[src/rtl/fmul_iter.sv]
// Iterative single-precision multiplier: shift-and-add mantissa core, one bit per cycle,
// fed by pre-decoded operand fields and returning a packed IEEE-754 product.
module fmul_iter #(
    parameter int EXPW  = 8,
    parameter int MANW  = 23,
    parameter int DATAW = 32,
    parameter int BIAS  = 127
) (
    input  logic             clk,
    input  logic             rst,
    input  logic             in_valid,
    output logic             in_ready,
    input  logic             a_sign,
    input  logic             b_sign,
    input  logic [EXPW-1:0]  a_exp,
    input  logic [EXPW-1:0]  b_exp,
    input  logic [MANW:0]    a_man,
    input  logic [MANW:0]    b_man,
    input  logic             a_nan,
    input  logic             b_nan,
    input  logic             a_inf,
    input  logic             b_inf,
    input  logic             a_zero,
    input  logic             b_zero,
    output logic             out_valid,
    input  logic             out_ready,
    output logic [DATAW-1:0] result
);

    localparam int FW   = MANW + 1;
    localparam int PW   = 2 * FW;
    localparam int EW   = EXPW + 2;
    localparam int CNTW = $clog2(FW);
    localparam logic signed [EW-1:0] EMAX = EW'((1 << EXPW) - 1);

    typedef enum logic [1:0] {StIdle, StMul, StPack, StDone} state_t;

    state_t                r_state;
    logic                  r_in_ready;
    logic                  r_out_valid;
    logic [DATAW-1:0]      r_result;
    logic                  r_sign;
    logic [EXPW-1:0]       r_a_exp;
    logic [EXPW-1:0]       r_b_exp;
    logic signed [EW-1:0]  r_e;
    logic [PW-1:0]         r_mcand;
    logic [FW-1:0]         r_mplier;
    logic [PW-1:0]         r_acc;
    logic [CNTW-1:0]       r_cnt;

    logic                  w_a_zero;
    logic                  w_b_zero;
    logic                  w_sign;
    logic                  w_spec_nan;
    logic                  w_spec_inf;
    logic                  w_special;
    logic [DATAW-1:0]      w_spec_res;
    logic signed [EW-1:0]  w_e_sum;
    logic                  w_msb;
    logic [PW-1:0]         w_norm;
    logic [FW-1:0]         w_man;
    logic                  w_guard;
    logic                  w_sticky;
    logic                  w_inc;
    logic [FW:0]           w_rnd;
    logic                  w_carry;
    logic [MANW-1:0]       w_frac;
    logic signed [EW-1:0]  w_e_adj;
    logic signed [EW-1:0]  w_e_fin;
    logic                  w_ovf;
    logic                  w_unf;
    logic [DATAW-1:0]      w_pack_res;

    assign in_ready  = r_in_ready;
    assign out_valid = r_out_valid;
    assign result    = r_result;

    // Zero exponent means zero or denormal; both are treated as zero.
    assign w_a_zero   = a_zero | (a_exp == '0);
    assign w_b_zero   = b_zero | (b_exp == '0);
    assign w_sign     = a_sign ^ b_sign;
    assign w_spec_nan = a_nan | b_nan | (a_inf & w_b_zero) | (b_inf & w_a_zero);
    assign w_spec_inf = a_inf | b_inf;
    assign w_special  = w_spec_nan | w_spec_inf | w_a_zero | w_b_zero;

    always_comb begin
        w_spec_res = {w_sign, {(DATAW-1){1'b0}}};
        if (w_spec_nan) begin
            w_spec_res = {1'b0, {EXPW{1'b1}}, 1'b1, {(MANW-1){1'b0}}};
        end else if (w_spec_inf) begin
            w_spec_res = {w_sign, {EXPW{1'b1}}, {MANW{1'b0}}};
        end
    end

    assign w_e_sum = $signed({2'b00, r_a_exp}) + $signed({2'b00, r_b_exp}) - $signed(EW'(BIAS));

    // Normalise so the leading one sits at the product MSB, then round to nearest even.
    assign w_msb    = r_acc[PW-1];
    assign w_norm   = w_msb ? r_acc : (r_acc << 1);
    assign w_man    = w_norm[PW-1 -: FW];
    assign w_guard  = w_norm[MANW];
    assign w_sticky = |w_norm[MANW-1:0];
    assign w_inc    = w_guard & (w_sticky | w_man[0]);
    assign w_rnd    = {1'b0, w_man} + {{FW{1'b0}}, w_inc};
    assign w_carry  = w_rnd[FW];
    assign w_frac   = w_carry ? w_rnd[MANW:1] : w_rnd[MANW-1:0];
    assign w_e_adj  = {{EXPW{1'b0}}, w_msb & w_carry, w_msb ^ w_carry};
    assign w_e_fin  = r_e + w_e_adj;
    assign w_ovf    = (w_e_fin >= EMAX);
    assign w_unf    = w_e_fin[EW-1] | (w_e_fin == '0);

    always_comb begin
        w_pack_res = {r_sign, w_e_fin[EXPW-1:0], w_frac};
        if (w_ovf) begin
            w_pack_res = {r_sign, {EXPW{1'b1}}, {MANW{1'b0}}};
        end else if (w_unf) begin
            w_pack_res = {r_sign, {(DATAW-1){1'b0}}};
        end
    end

    always_ff @(posedge clk or posedge rst) begin
        if (rst) begin
            r_state     <= StIdle;
            r_in_ready  <= 1'b1;
            r_out_valid <= 1'b0;
            r_result    <= '0;
            r_sign      <= 1'b0;
            r_a_exp     <= '0;
            r_b_exp     <= '0;
            r_e         <= '0;
            r_mcand     <= '0;
            r_mplier    <= '0;
            r_acc       <= '0;
            r_cnt       <= '0;
        end else begin
            case (r_state)
                StIdle: begin
                    if (in_valid) begin
                        r_in_ready <= 1'b0;
                        r_sign     <= w_sign;
                        if (w_special) begin
                            r_result    <= w_spec_res;
                            r_out_valid <= 1'b1;
                            r_state     <= StDone;
                        end else begin
                            r_a_exp  <= a_exp;
                            r_b_exp  <= b_exp;
                            r_mcand  <= {{FW{1'b0}}, a_man};
                            r_mplier <= b_man;
                            r_acc    <= '0;
                            r_cnt    <= '0;
                            r_state  <= StMul;
                        end
                    end
                end
                StMul: begin
                    if (r_cnt == '0) begin
                        r_e <= w_e_sum;
                    end
                    if (r_mplier[0]) begin
                        r_acc <= r_acc + r_mcand;
                    end
                    r_mcand  <= r_mcand << 1;
                    r_mplier <= r_mplier >> 1;
                    r_cnt    <= r_cnt + 1'b1;
                    if (r_cnt == CNTW'(MANW)) begin
                        r_state <= StPack;
                    end
                end
                StPack: begin
                    r_result    <= w_pack_res;
                    r_out_valid <= 1'b1;
                    r_state     <= StDone;
                end
                StDone: begin
                    if (out_ready) begin
                        r_out_valid <= 1'b0;
                        r_in_ready  <= 1'b1;
                        r_state     <= StIdle;
                    end
                end
                default: r_state <= StIdle;
            endcase
        end
    end

endmodule

[config.mk]
export PLATFORM = asap7
export DESIGN_NAME = fmul_iter
export DESIGN_NICKNAME = d
export VERILOG_FILES = /design/src/rtl/fmul_iter.sv
export SDC_FILE = /design/constraint.sdc
export NUM_CORES = 1
export LEC_CHECK = 0
export BUFFER_PORTS_ARGS = -buffer_cell BUFx2_ASAP7_75t_R
export CORE_AREA = 1 1 17 25.1
export CORNER = WC
export CTS_BUF_LIST = BUFx4_ASAP7_75t_R BUFx8_ASAP7_75t_R BUFx16f_ASAP7_75t_R
export DETAILED_ROUTE_END_ITERATION = 7
export DIE_AREA = 0 0 18 26.1
export HOLD_SLACK_MARGIN = 8.0
export PLACE_DENSITY = 0.82
export SLEW_MARGIN = 10
export SYNTH_ARGS = -nofsm -noshare
export SYNTH_HDL_FRONTEND = slang
export SYNTH_SLANG_ARGS = --single-unit
[constraint.sdc]
# times in ps, capacitances in fF
create_clock -name clk -period 2180 [get_ports clk]
set_input_delay 218 -clock clk [delete_from_list [all_inputs] [get_ports clk]]
set_output_delay 218 -clock clk [all_outputs]
set_load 1 [all_outputs]
==> results of run 1 <==
## kinds of logic after synthesis
family                   share of synthesized area
adder cells (fa/ha/maj)                     0.0356
AND/OR/NAND/NOR                              0.177
other                                     0.000212
flip-flops                                   0.346
XOR/XNOR                                    0.0965
buffers and inverters                       0.0820
AO/OA/AOI/OAI                                0.263
## metal layers
metal,GRT usage,up-vias
M7,0,-
M6,0,0
M5,0.0248,0
M4,0.0198,102
M3,0.223,641
M2,0.196,7799
M1,-,5288
## layout by cell type, fill, tap and decap left out, types with 55 or more instances in the layout
master         n
AND2x2        76
AO21x1       105
AOI21x1       61
BUFx2        113
DFFASRHQNx1  188
INVx1         94
NAND2x1      119
OA211x2       58
OA21x2        92
OAI21x1       77
OR2x2         55
TIEHIx1      188
XOR2x2        79
## critical path, stage by stage, from the launching register on
cell and delay, ps:
DFFASRHQNx1 92, BUFx2 99, AND2x4 65, AO21x1 44
OR5x1 112, OR4x1 97, MAJx2 66, OR3x1 65
NOR2x1 20, AO21x1 121, AND3x1 73, OA211x2 40
AO21x1 23
## stage by stage
| stage | utilization | hold slack, ps | instance area, um2 | setup slack [ps] | total power, W |
|---|---|---|---|---|---|
| 3_5_place_dp | 0.570 | 82.3 | 216 | 1232 | 0.000657 |
| 6_report | 0.590 | 82.2 | 223 | 1220 | 0.000738 |
| 5_1_grt | 0.590 | 83.6 | 223 | 1193 | 0.000766 |
| 3_3_place_gp | 0.570 | 81.6 | 216 | 1244 | 0.000648 |
| 2_1_floorplan | - | 79.1 | 214 | 821 | 0.000629 |
| 4_1_cts | 0.590 | 82.2 | 223 | 1228 | 0.000737 |
## synth_stat cells (4+ instances only)
cell,count
XNOR2x2,45
BUFx2,142
AND5x1,5
AOI211x1,6
AND3x1,34
OR3x1,37
OA21x2,92
AO221x1,10
INVx1,95
NAND3x1,5
OR2x2,55
DFFASRHQNx1,188
AO22x1,4
MAJx2,45
OR5x1,4
BUFx3,20
AO21x1,107
AO32x1,27
NAND2x1,119
OR4x1,18
AND2x2,76
NOR2x1,28
OAI21x1,77
OA211x2,58
AND4x1,16
FAx1,7
XOR2x2,79
AOI21x1,61
OAI22x1,31
## cell type report
type	count	area (um2)	area share
Tie cell	188	8.22	0.0368
Inverter	95	4.20	0.0188
Clock buffer	18	5.48	0.0245
Timing Repair Buffer	121	9.17	0.0411
Multi-Input combinational cell	1061	118	0.528
Clock inverter	12	1.94	0.00868
Sequential cell	188	71.3	0.319
Tap cell	176	5.13	0.0230
## final timing paths
kind | from | to | slack, ps | cells after the start
setup / recovery | r_acc[47] | result[22] | 1220 | 12
hold / removal | r_mplier[18] | r_mplier[18] | 82 | 1
setup reg to reg | r_acc[47] | result[22] | 1220 | 12
hold reg to reg | r_mplier[18] | r_mplier[18] | 82 | 1
max in group asynchronous | rst | r_acc[18] | 1821 | 3
min in group asynchronous | rst | r_mplier[7] | 139 | 2
## flip-flops by register name, indices dropped and copies added (netlist names)
signal     cells
r_b_exp        8
in_ready       1
r_sign         1
r_acc         48
r_mplier      24
result        32
r_a_exp        8
r_cnt          5
r_e           10
out_valid      1
r_mcand       48
r_state        2
## power by group
| group | internal [W] | switching [W] | total [W] |
|---|---|---|---|
| Sequential | 0.000134 | 0.0000640 | 0.000198 |
| Clock | 0.0000453 | 0.0000344 | 0.0000799 |
| Combinational | 0.000247 | 0.000212 | 0.000461 |
==> run summary, run 1 <==
share of layout cells above drive strength 1 -> 0.365
CTS hold repair buffers -> 0
first-pass GRT wire length -> 6.05 mm
post-detail-place hpwl -> 2.82 mm
ys async rst share -> 1.00
CP Max Fanout -> 36
cts repair resizes -> 0
Post-Route Setup TNS -> 0 ps
total gr overflow -> 0
Reg clk slew, reported paths -> 23 ps
RePlAce Congestion -> 0.569
Die Ht -> 26.1 um
outcome -> finished clean
M3 Wirelength -> 2.12 mm
Cells after DPL -> 1,827
maxcap violations -> 0
Syn. warnings -> 1
root buf cell -> BUFx8
final cell count without fillers -> 1,859
Row Count -> 88
filler cell count -> 1,906
Startpoint Class -> register
Worst-Margin Slew -> 283 ps
DRC Markers -> 0
first-iteration detailed-routing DRC count -> 348
num ports -> 110
CP Capture Type -> register
synth top area cells -> DFFASRHQNx1, XOR2x2, NAND2x1
endpoints failing setup -> 0
Pleak -> 2130 nW
Netlist cell types -> 42
WL M2 -> 1.23 mm
CTS Buffer Depth -> 2
Core Area -> 378 um2
htree depth -> 4
Highest Signal Layer -> M5
VDD IR max -> 1480 uV
I/O Buffers -> 109
Period minus WS final -> 960 ps
Die X-Extent -> 18 um
drt first pass iters -> 4
final wirelength -> 3.71 mm
Synth Flop Type -> DFFASRHQNx1
area grow syn2layout -> 8.36%
Critical Path AT -> 1042 ps
Setup Buffers After CTS -> 0
WL/cell -> 1.99 um
max-slew violation count -> 0
Max Fclk -> 1040 MHz
clock latency on the worst-skew pair -> 117 ps
clk_skew -> 10.1 ps
top cell type's share of synthesized area -> 0.346
CTS tree -> done
Power Dens Cells -> 3310 nW/um2
post-route ant nets -> 0
vias in the first global route -> 13.0k
Post-Synthesis Cells -> 1,512
kind of critical path -> register to register
Hold Crit Class -> register to register
CTS Buf Count -> 17
RSZ-0062 raised after global routing -> no
gr usage total -> 0.0963
largest net degree at the start of global routing -> 92
die area -> 470 um2
Final Net Count -> 1,755
cell area after synthesis -> 206 um2
M4 WL -> 252 um
routed vias -> 13.8k
Slew HR -> 0.116
Avg Inst Size Synth -> 0.136 um2
starting density of the core -> 0.545
Tcrit/Tclk final -> 0.441
Required @ worst endpoint -> 2261 ps
vias per cell -> 7.44
Synth area leader -> DFFASRHQNx1
Yosys reg bits -> 188
endpoints failing hold -> 0
Inserted Diodes -> 0
sequential-to-total area share from yosys stat -> 0.346
CTS sink cnt -> 188
Note: power is estimated with default switching activity, not from simulation.
==> run 2: changes to the inputs <==
Clock period 2180 ps to 886 ps, I/O delays scaled along.
==> run 2 against run 1 <==
Power up 150%. Clock skew up 1.9 ps. Clock-buffer cell count unchanged. Routed wire length up 1.8%. Critical path depth unchanged. Utilization up 0.87 points. Largest cell class unchanged.
==> run summary, run 2 (same netlist as run 1, synthesis figures left out) <==
CTS Buffer Depth -> 2
clk_skew -> 12.0 ps
final wirelength -> 3.78 mm
Final Net Count -> 1,791
Slew HR -> 0.208
CTS tree -> done
Slowest-stage cell, CP -> OR5x1
Pleak -> 2170 nW
CP Capture Type -> register
Reg clk slew, reported paths -> 23 ps
Period minus WS final -> 832 ps
CTS Buf Count -> 17
RSZ-0062 raised after global routing -> no
first-pass GRT wire length -> 6.14 mm
area grow syn2layout -> 9.96%
WL/cell -> 1.99 um
clock latency on the worst-skew pair -> 119 ps
starting density of the core -> 0.545
first-iteration detailed-routing DRC count -> 301
VDD IR max -> 3330 uV
Hold Crit Class -> input port to async pin
cts repair resizes -> 0
most frequent cells in the layout -> DFFASRHQNx1, TIEHIx1, BUFx2
vias in the first global route -> 13.0k
Die Ht -> 26.1 um
Post-Route Setup TNS -> 0 ps
critical path cell sequence -> BUFx5 > AND2x4 > AO21x1 > OR5x1 > OR4x1 > MAJx2 > OR4x1 > AND4x1 > AO21x1 > BUFx2 > AND2x2 > AO32x1
vias per cell -> 7.40
share of layout cells above drive strength 1 -> 0.379
Required @ worst endpoint -> 989 ps
Worst-Margin Slew -> 253 ps
Startpoint Class -> register
DRC Markers -> 0
kind of critical path -> register to register
gr usage total -> 0.0983
critical path launch point -> r_acc[47]
Row Count -> 88
worst stage delay on the critical path -> 97 ps
Core Area -> 378 um2
outcome -> finished clean
root buf cell -> BUFx8
largest net degree at the start of global routing -> 92
post-detail-place hpwl -> 2.82 mm
routed vias -> 14.0k
critical path's top delay family -> simple AND/OR/NAND/NOR gates
endpoints failing setup -> 0
post-route ant nets -> 0
I/O Buffers -> 109
fin util -> 0.599
Reg-to-Reg Start -> r_acc[47]
CP Max Fanout -> 36
buffers and inverters on the worst path -> 2
max-slew violation count -> 0
critical path depth in cells -> 12
drt first pass iters -> 4
die area -> 470 um2
Critical Path AT -> 935 ps
Max Fclk -> 1200 MHz
endpoints failing hold -> 0
num ports -> 110
Die X-Extent -> 18 um
Tcrit/Tclk final -> 0.939
htree depth -> 4
reg2reg path depth -> 12
RePlAce Congestion -> 0.561
total gr overflow -> 0
CTS sink cnt -> 188
Power Dens Cells -> 8060 nW/um2
Inserted Diodes -> 0
maxcap violations -> 0
## run 2: worst reg2reg max path, stage delays in order, from the launching register on
cell,delay (ps)
DFFASRHQNx1,92
BUFx5,71
AND2x4,53
AO21x1,44
OR5x1,97
OR4x1,90
MAJx2,66
OR4x1,71
AND4x1,31
AO21x1,42
BUFx2,65
AND2x2,54
AO32x1,43
## run 2: layout make-up
type / instances / area, um2
fillers: 1912 / 152
multi-input cells: 1061 / 118
flip-flops and latches: 188 / 71.3
repair buffers: 157 / 11.8
tie cells: 188 / 8.22
clock buffers: 18 / 5.48
well taps: 176 / 5.13
inverters: 95 / 4.23
clock inverters: 14 / 2.54
## run 2: per-layer routing
| layer | part of all wire | global-route usage | vias up | routed length (um) |
|---|---|---|---|---|
| M3 | 0.56 | 0.225 | 687 | 2120 |
| M5 | 0.033 | 0.0297 | 0 | 123 |
| M7 | 0 | 0 | - | 0 |
| M6 | 0 | 0 | 0 | 0 |
| M2 | 0.33 | 0.204 | 7892 | 1260 |
| M4 | 0.074 | 0.0166 | 98 | 279 |
| M1 | - | - | 5362 | - |
## run 2: timing repair
action | in CTS | in global routing
hold buffers | 19 | 0
hold endpoints to repair | 19 | 0
setup buffers | 0 | 0
## run 2: metrics by stage
step | worst slack (ps) | cells | area, um2 | power (W) | hold slack [ps]
after global placement | 73.9 | 1844 | 217 | 0.00160 | 81.4
after global routing | 37.7 | 1897 | 227 | 0.00190 | 21.3
after detailed placement | 65.8 | 1844 | 217 | 0.00162 | 82.3
after CTS | 61.0 | 1895 | 226 | 0.00182 | 23.0
after floorplan | 143 | 1699 | 214 | 0.00154 | 79.1
final | 54.0 | 1897 | 227 | 0.00183 | 13.5
## run 2: worst paths after layout
path	endpoint	slack (ps)
worst max-delay path	result[15]	54
min in group clk	r_state[1]	30
worst min-delay path	r_a_exp[1]	13
worst max register to register	result[15]	54
max in group asynchronous	r_acc[47]	611
worst min register to register	r_mplier[19]	82
## run 2: where the power goes
group          switching (W)  leakage [nW]  internal (W)
sequential          0.000136           449      0.000328
clock              0.0000882           146      0.000112
combinational       0.000547          1570      0.000613
total               0.000770          2170       0.00105
==> run 3: changes to the inputs <==
--- a/config.mk
+++ b/config.mk
@@ -14,4 +14,5 @@
 export HOLD_SLACK_MARGIN = 8.0
 export PLACE_DENSITY = 0.82
+export RECOVER_POWER = 50
 export SLEW_MARGIN = 10
 export SYNTH_ARGS = -nofsm -noshare
==> constraint.sdc (replaced) <==
# times in ps, capacitances in fF
create_clock -name clk -period 886 [get_ports clk]
set_input_delay 132.9 -clock clk [delete_from_list [all_inputs] [get_ports clk]]
set_output_delay 132.9 -clock clk [all_outputs]
set_load 1 [all_outputs]
==> run 3 against run 2 <==
The flow now finishes with violations (max-slew violations). Maximum frequency is 1.3% lower. Final area is 0.45% lower. Clock-buffer cell count is 1 lower. Sequential power hardly changed. Combinational power hardly changed. Non-clock buffer count is 19 lower. Clock skew is 0.79 ps higher. Critical path depth stayed put. Sequential share of layout area is 0.14 points higher. Routed wire length is 0.24% lower. Register-to-register slack worse by 11 ps. Largest cell class unchanged.
==> run summary, run 3 (same netlist as run 1, synthesis figures left out) <==
outcome -> finished, violations left
failing checks -> max-slew violations
Design Power -> 0.00183 W
maxcap violations -> 0
Slew HR -> -0.417
Tcrit/Tclk final -> 0.952
Startpoint Class -> register
Critical Path AT -> 947 ps
CP Max Fanout -> 36
Row Count -> 88
RSZ-0062 raised after global routing -> no
CTS Buffer Depth -> 2
CP Capture Type -> register
root buf cell -> BUFx8
worst setup margin -> 42.8 ps
most frequent cells in the layout -> DFFASRHQNx1, TIEHIx1, BUFx2
CTS sink cnt -> 188
DRC Markers -> 0
Inserted Diodes -> 0
total gr overflow -> 0
cts repair resizes -> 0
WL/cell -> 2.01 um
endpoints failing hold -> 0
CTS Buf Count -> 17
filler cell count -> 1,949
DP Worst Slack -> 61.4 ps
worst stage delay on the critical path -> 96 ps
RePlAce Congestion -> 0.561
fin util -> 0.596
die area -> 470 um2
max-slew violation count -> 68
Period minus WS final -> 843 ps
Worst-Margin Slew -> 453 ps
endpoints failing setup -> 0
post-detail-place hpwl -> 2.86 mm
vias in the first global route -> 13.0k
htree depth -> 4
first-pass GRT wire length -> 6.11 mm
gr usage total -> 0.0980
Final Net Count -> 1,772
area grow syn2layout -> 9.46%
Power Dens Cells -> 8100 nW/um2
clock latency on the worst-skew pair -> 120 ps
starting density of the core -> 0.545
I/O Buffers -> 109
drt first pass iters -> 4
Setup Buffers After CTS -> 0
num ports -> 110
clk_skew -> 12.8 ps
Pleak -> 2150 nW
Core Area -> 378 um2
critical path cell sequence -> BUFx5 > AND2x4 > AO21x1 > OR5x1 > OR4x1 > MAJx2 > OR4x1 > AND4x1 > AO21x1 > BUFx2 > AND2x2 > AO32x1
kind of critical path -> register to register
Required @ worst endpoint -> 990 ps
share of layout cells above drive strength 1 -> 0.373
final wirelength -> 3.77 mm
Die Ht -> 26.1 um
routed vias -> 13.9k
flop2flop setup slack -> 43 ps
vias per cell -> 7.39
first-iteration detailed-routing DRC count -> 380
Max Fclk -> 1190 MHz
Hold Crit Class -> input port to async pin
post-route ant nets -> 0
Reg clk slew, reported paths -> 23 ps
Post-Route Setup TNS -> 0 ps
VDD IR max -> 2920 uV
largest net degree at the start of global routing -> 92
CTS hold repair buffers -> 0
Slowest-stage cell, CP -> OR5x1
CTS tree -> done
Die X-Extent -> 18 um
[run 3: path summary, 6_finish.rpt]
path | start | to | cells past startpoint
setup reg to reg | r_acc[47] | result[15] | 12
max in group asynchronous | rst | r_mcand[23] | 3
min in group clk | b_exp[2] | r_b_exp[2] | 2
hold / removal | rst | r_a_exp[2] | 2
setup / recovery | r_acc[47] | result[15] | 12
hold reg to reg | r_mplier[19] | r_mplier[19] | 1
[run 3: layout make-up]
type | count | area [um2] | area share
tie cells | 188 | 8.22 | 0.0364
flip-flops and latches | 188 | 71.3 | 0.316
clock buffers | 17 | 5.31 | 0.0235
clock inverters | 15 | 3.09 | 0.0137
inverters | 95 | 4.23 | 0.0187
well taps | 176 | 5.13 | 0.0227
multi-input cells | 1061 | 118 | 0.523
repair buffers | 138 | 10.4 | 0.0463
[run 3: metal layers]
metal | share of wire | wire length, um | vias up | track usage
M7 | 0 | 0 | - | 0
M5 | 0.032 | 120 | 0 | 0.0283
M2 | 0.33 | 1230 | 7831 | 0.200
M6 | 0 | 0 | 0 | 0
M4 | 0.072 | 273 | 97 | 0.0175
M1 | - | - | 5324 | -
M3 | 0.57 | 2140 | 633 | 0.227
[run 3: report_power, final]
group          switching, W  internal, W
clock network     0.0000911     0.000111
logic              0.000546     0.000612
registers          0.000137     0.000329
total              0.000774      0.00105
[run 3: metrics by stage]
| stage | hold WS, ps | cells | area [um2] |
|---|---|---|---|
| after detailed placement | 82.3 | 1844 | 217 |
| after global routing | 43.8 | 1878 | 226 |
| after global placement | 81.5 | 1844 | 217 |
| after floorplan | 79.1 | 1699 | 214 |
| after CTS | 46.4 | 1876 | 225 |
| final | 40.7 | 1878 | 226 |
[run 3: worst max-delay path: cells and delay by family, from the launching register on]
family / cells / cell delay [ps]
AOI/OAI and AO/OA: 3 / 129
adders and majority gates: 1 / 66
buffers and inverters: 2 / 137
DFF: 1 / 93
and+or+nand+nor: 6 / 391
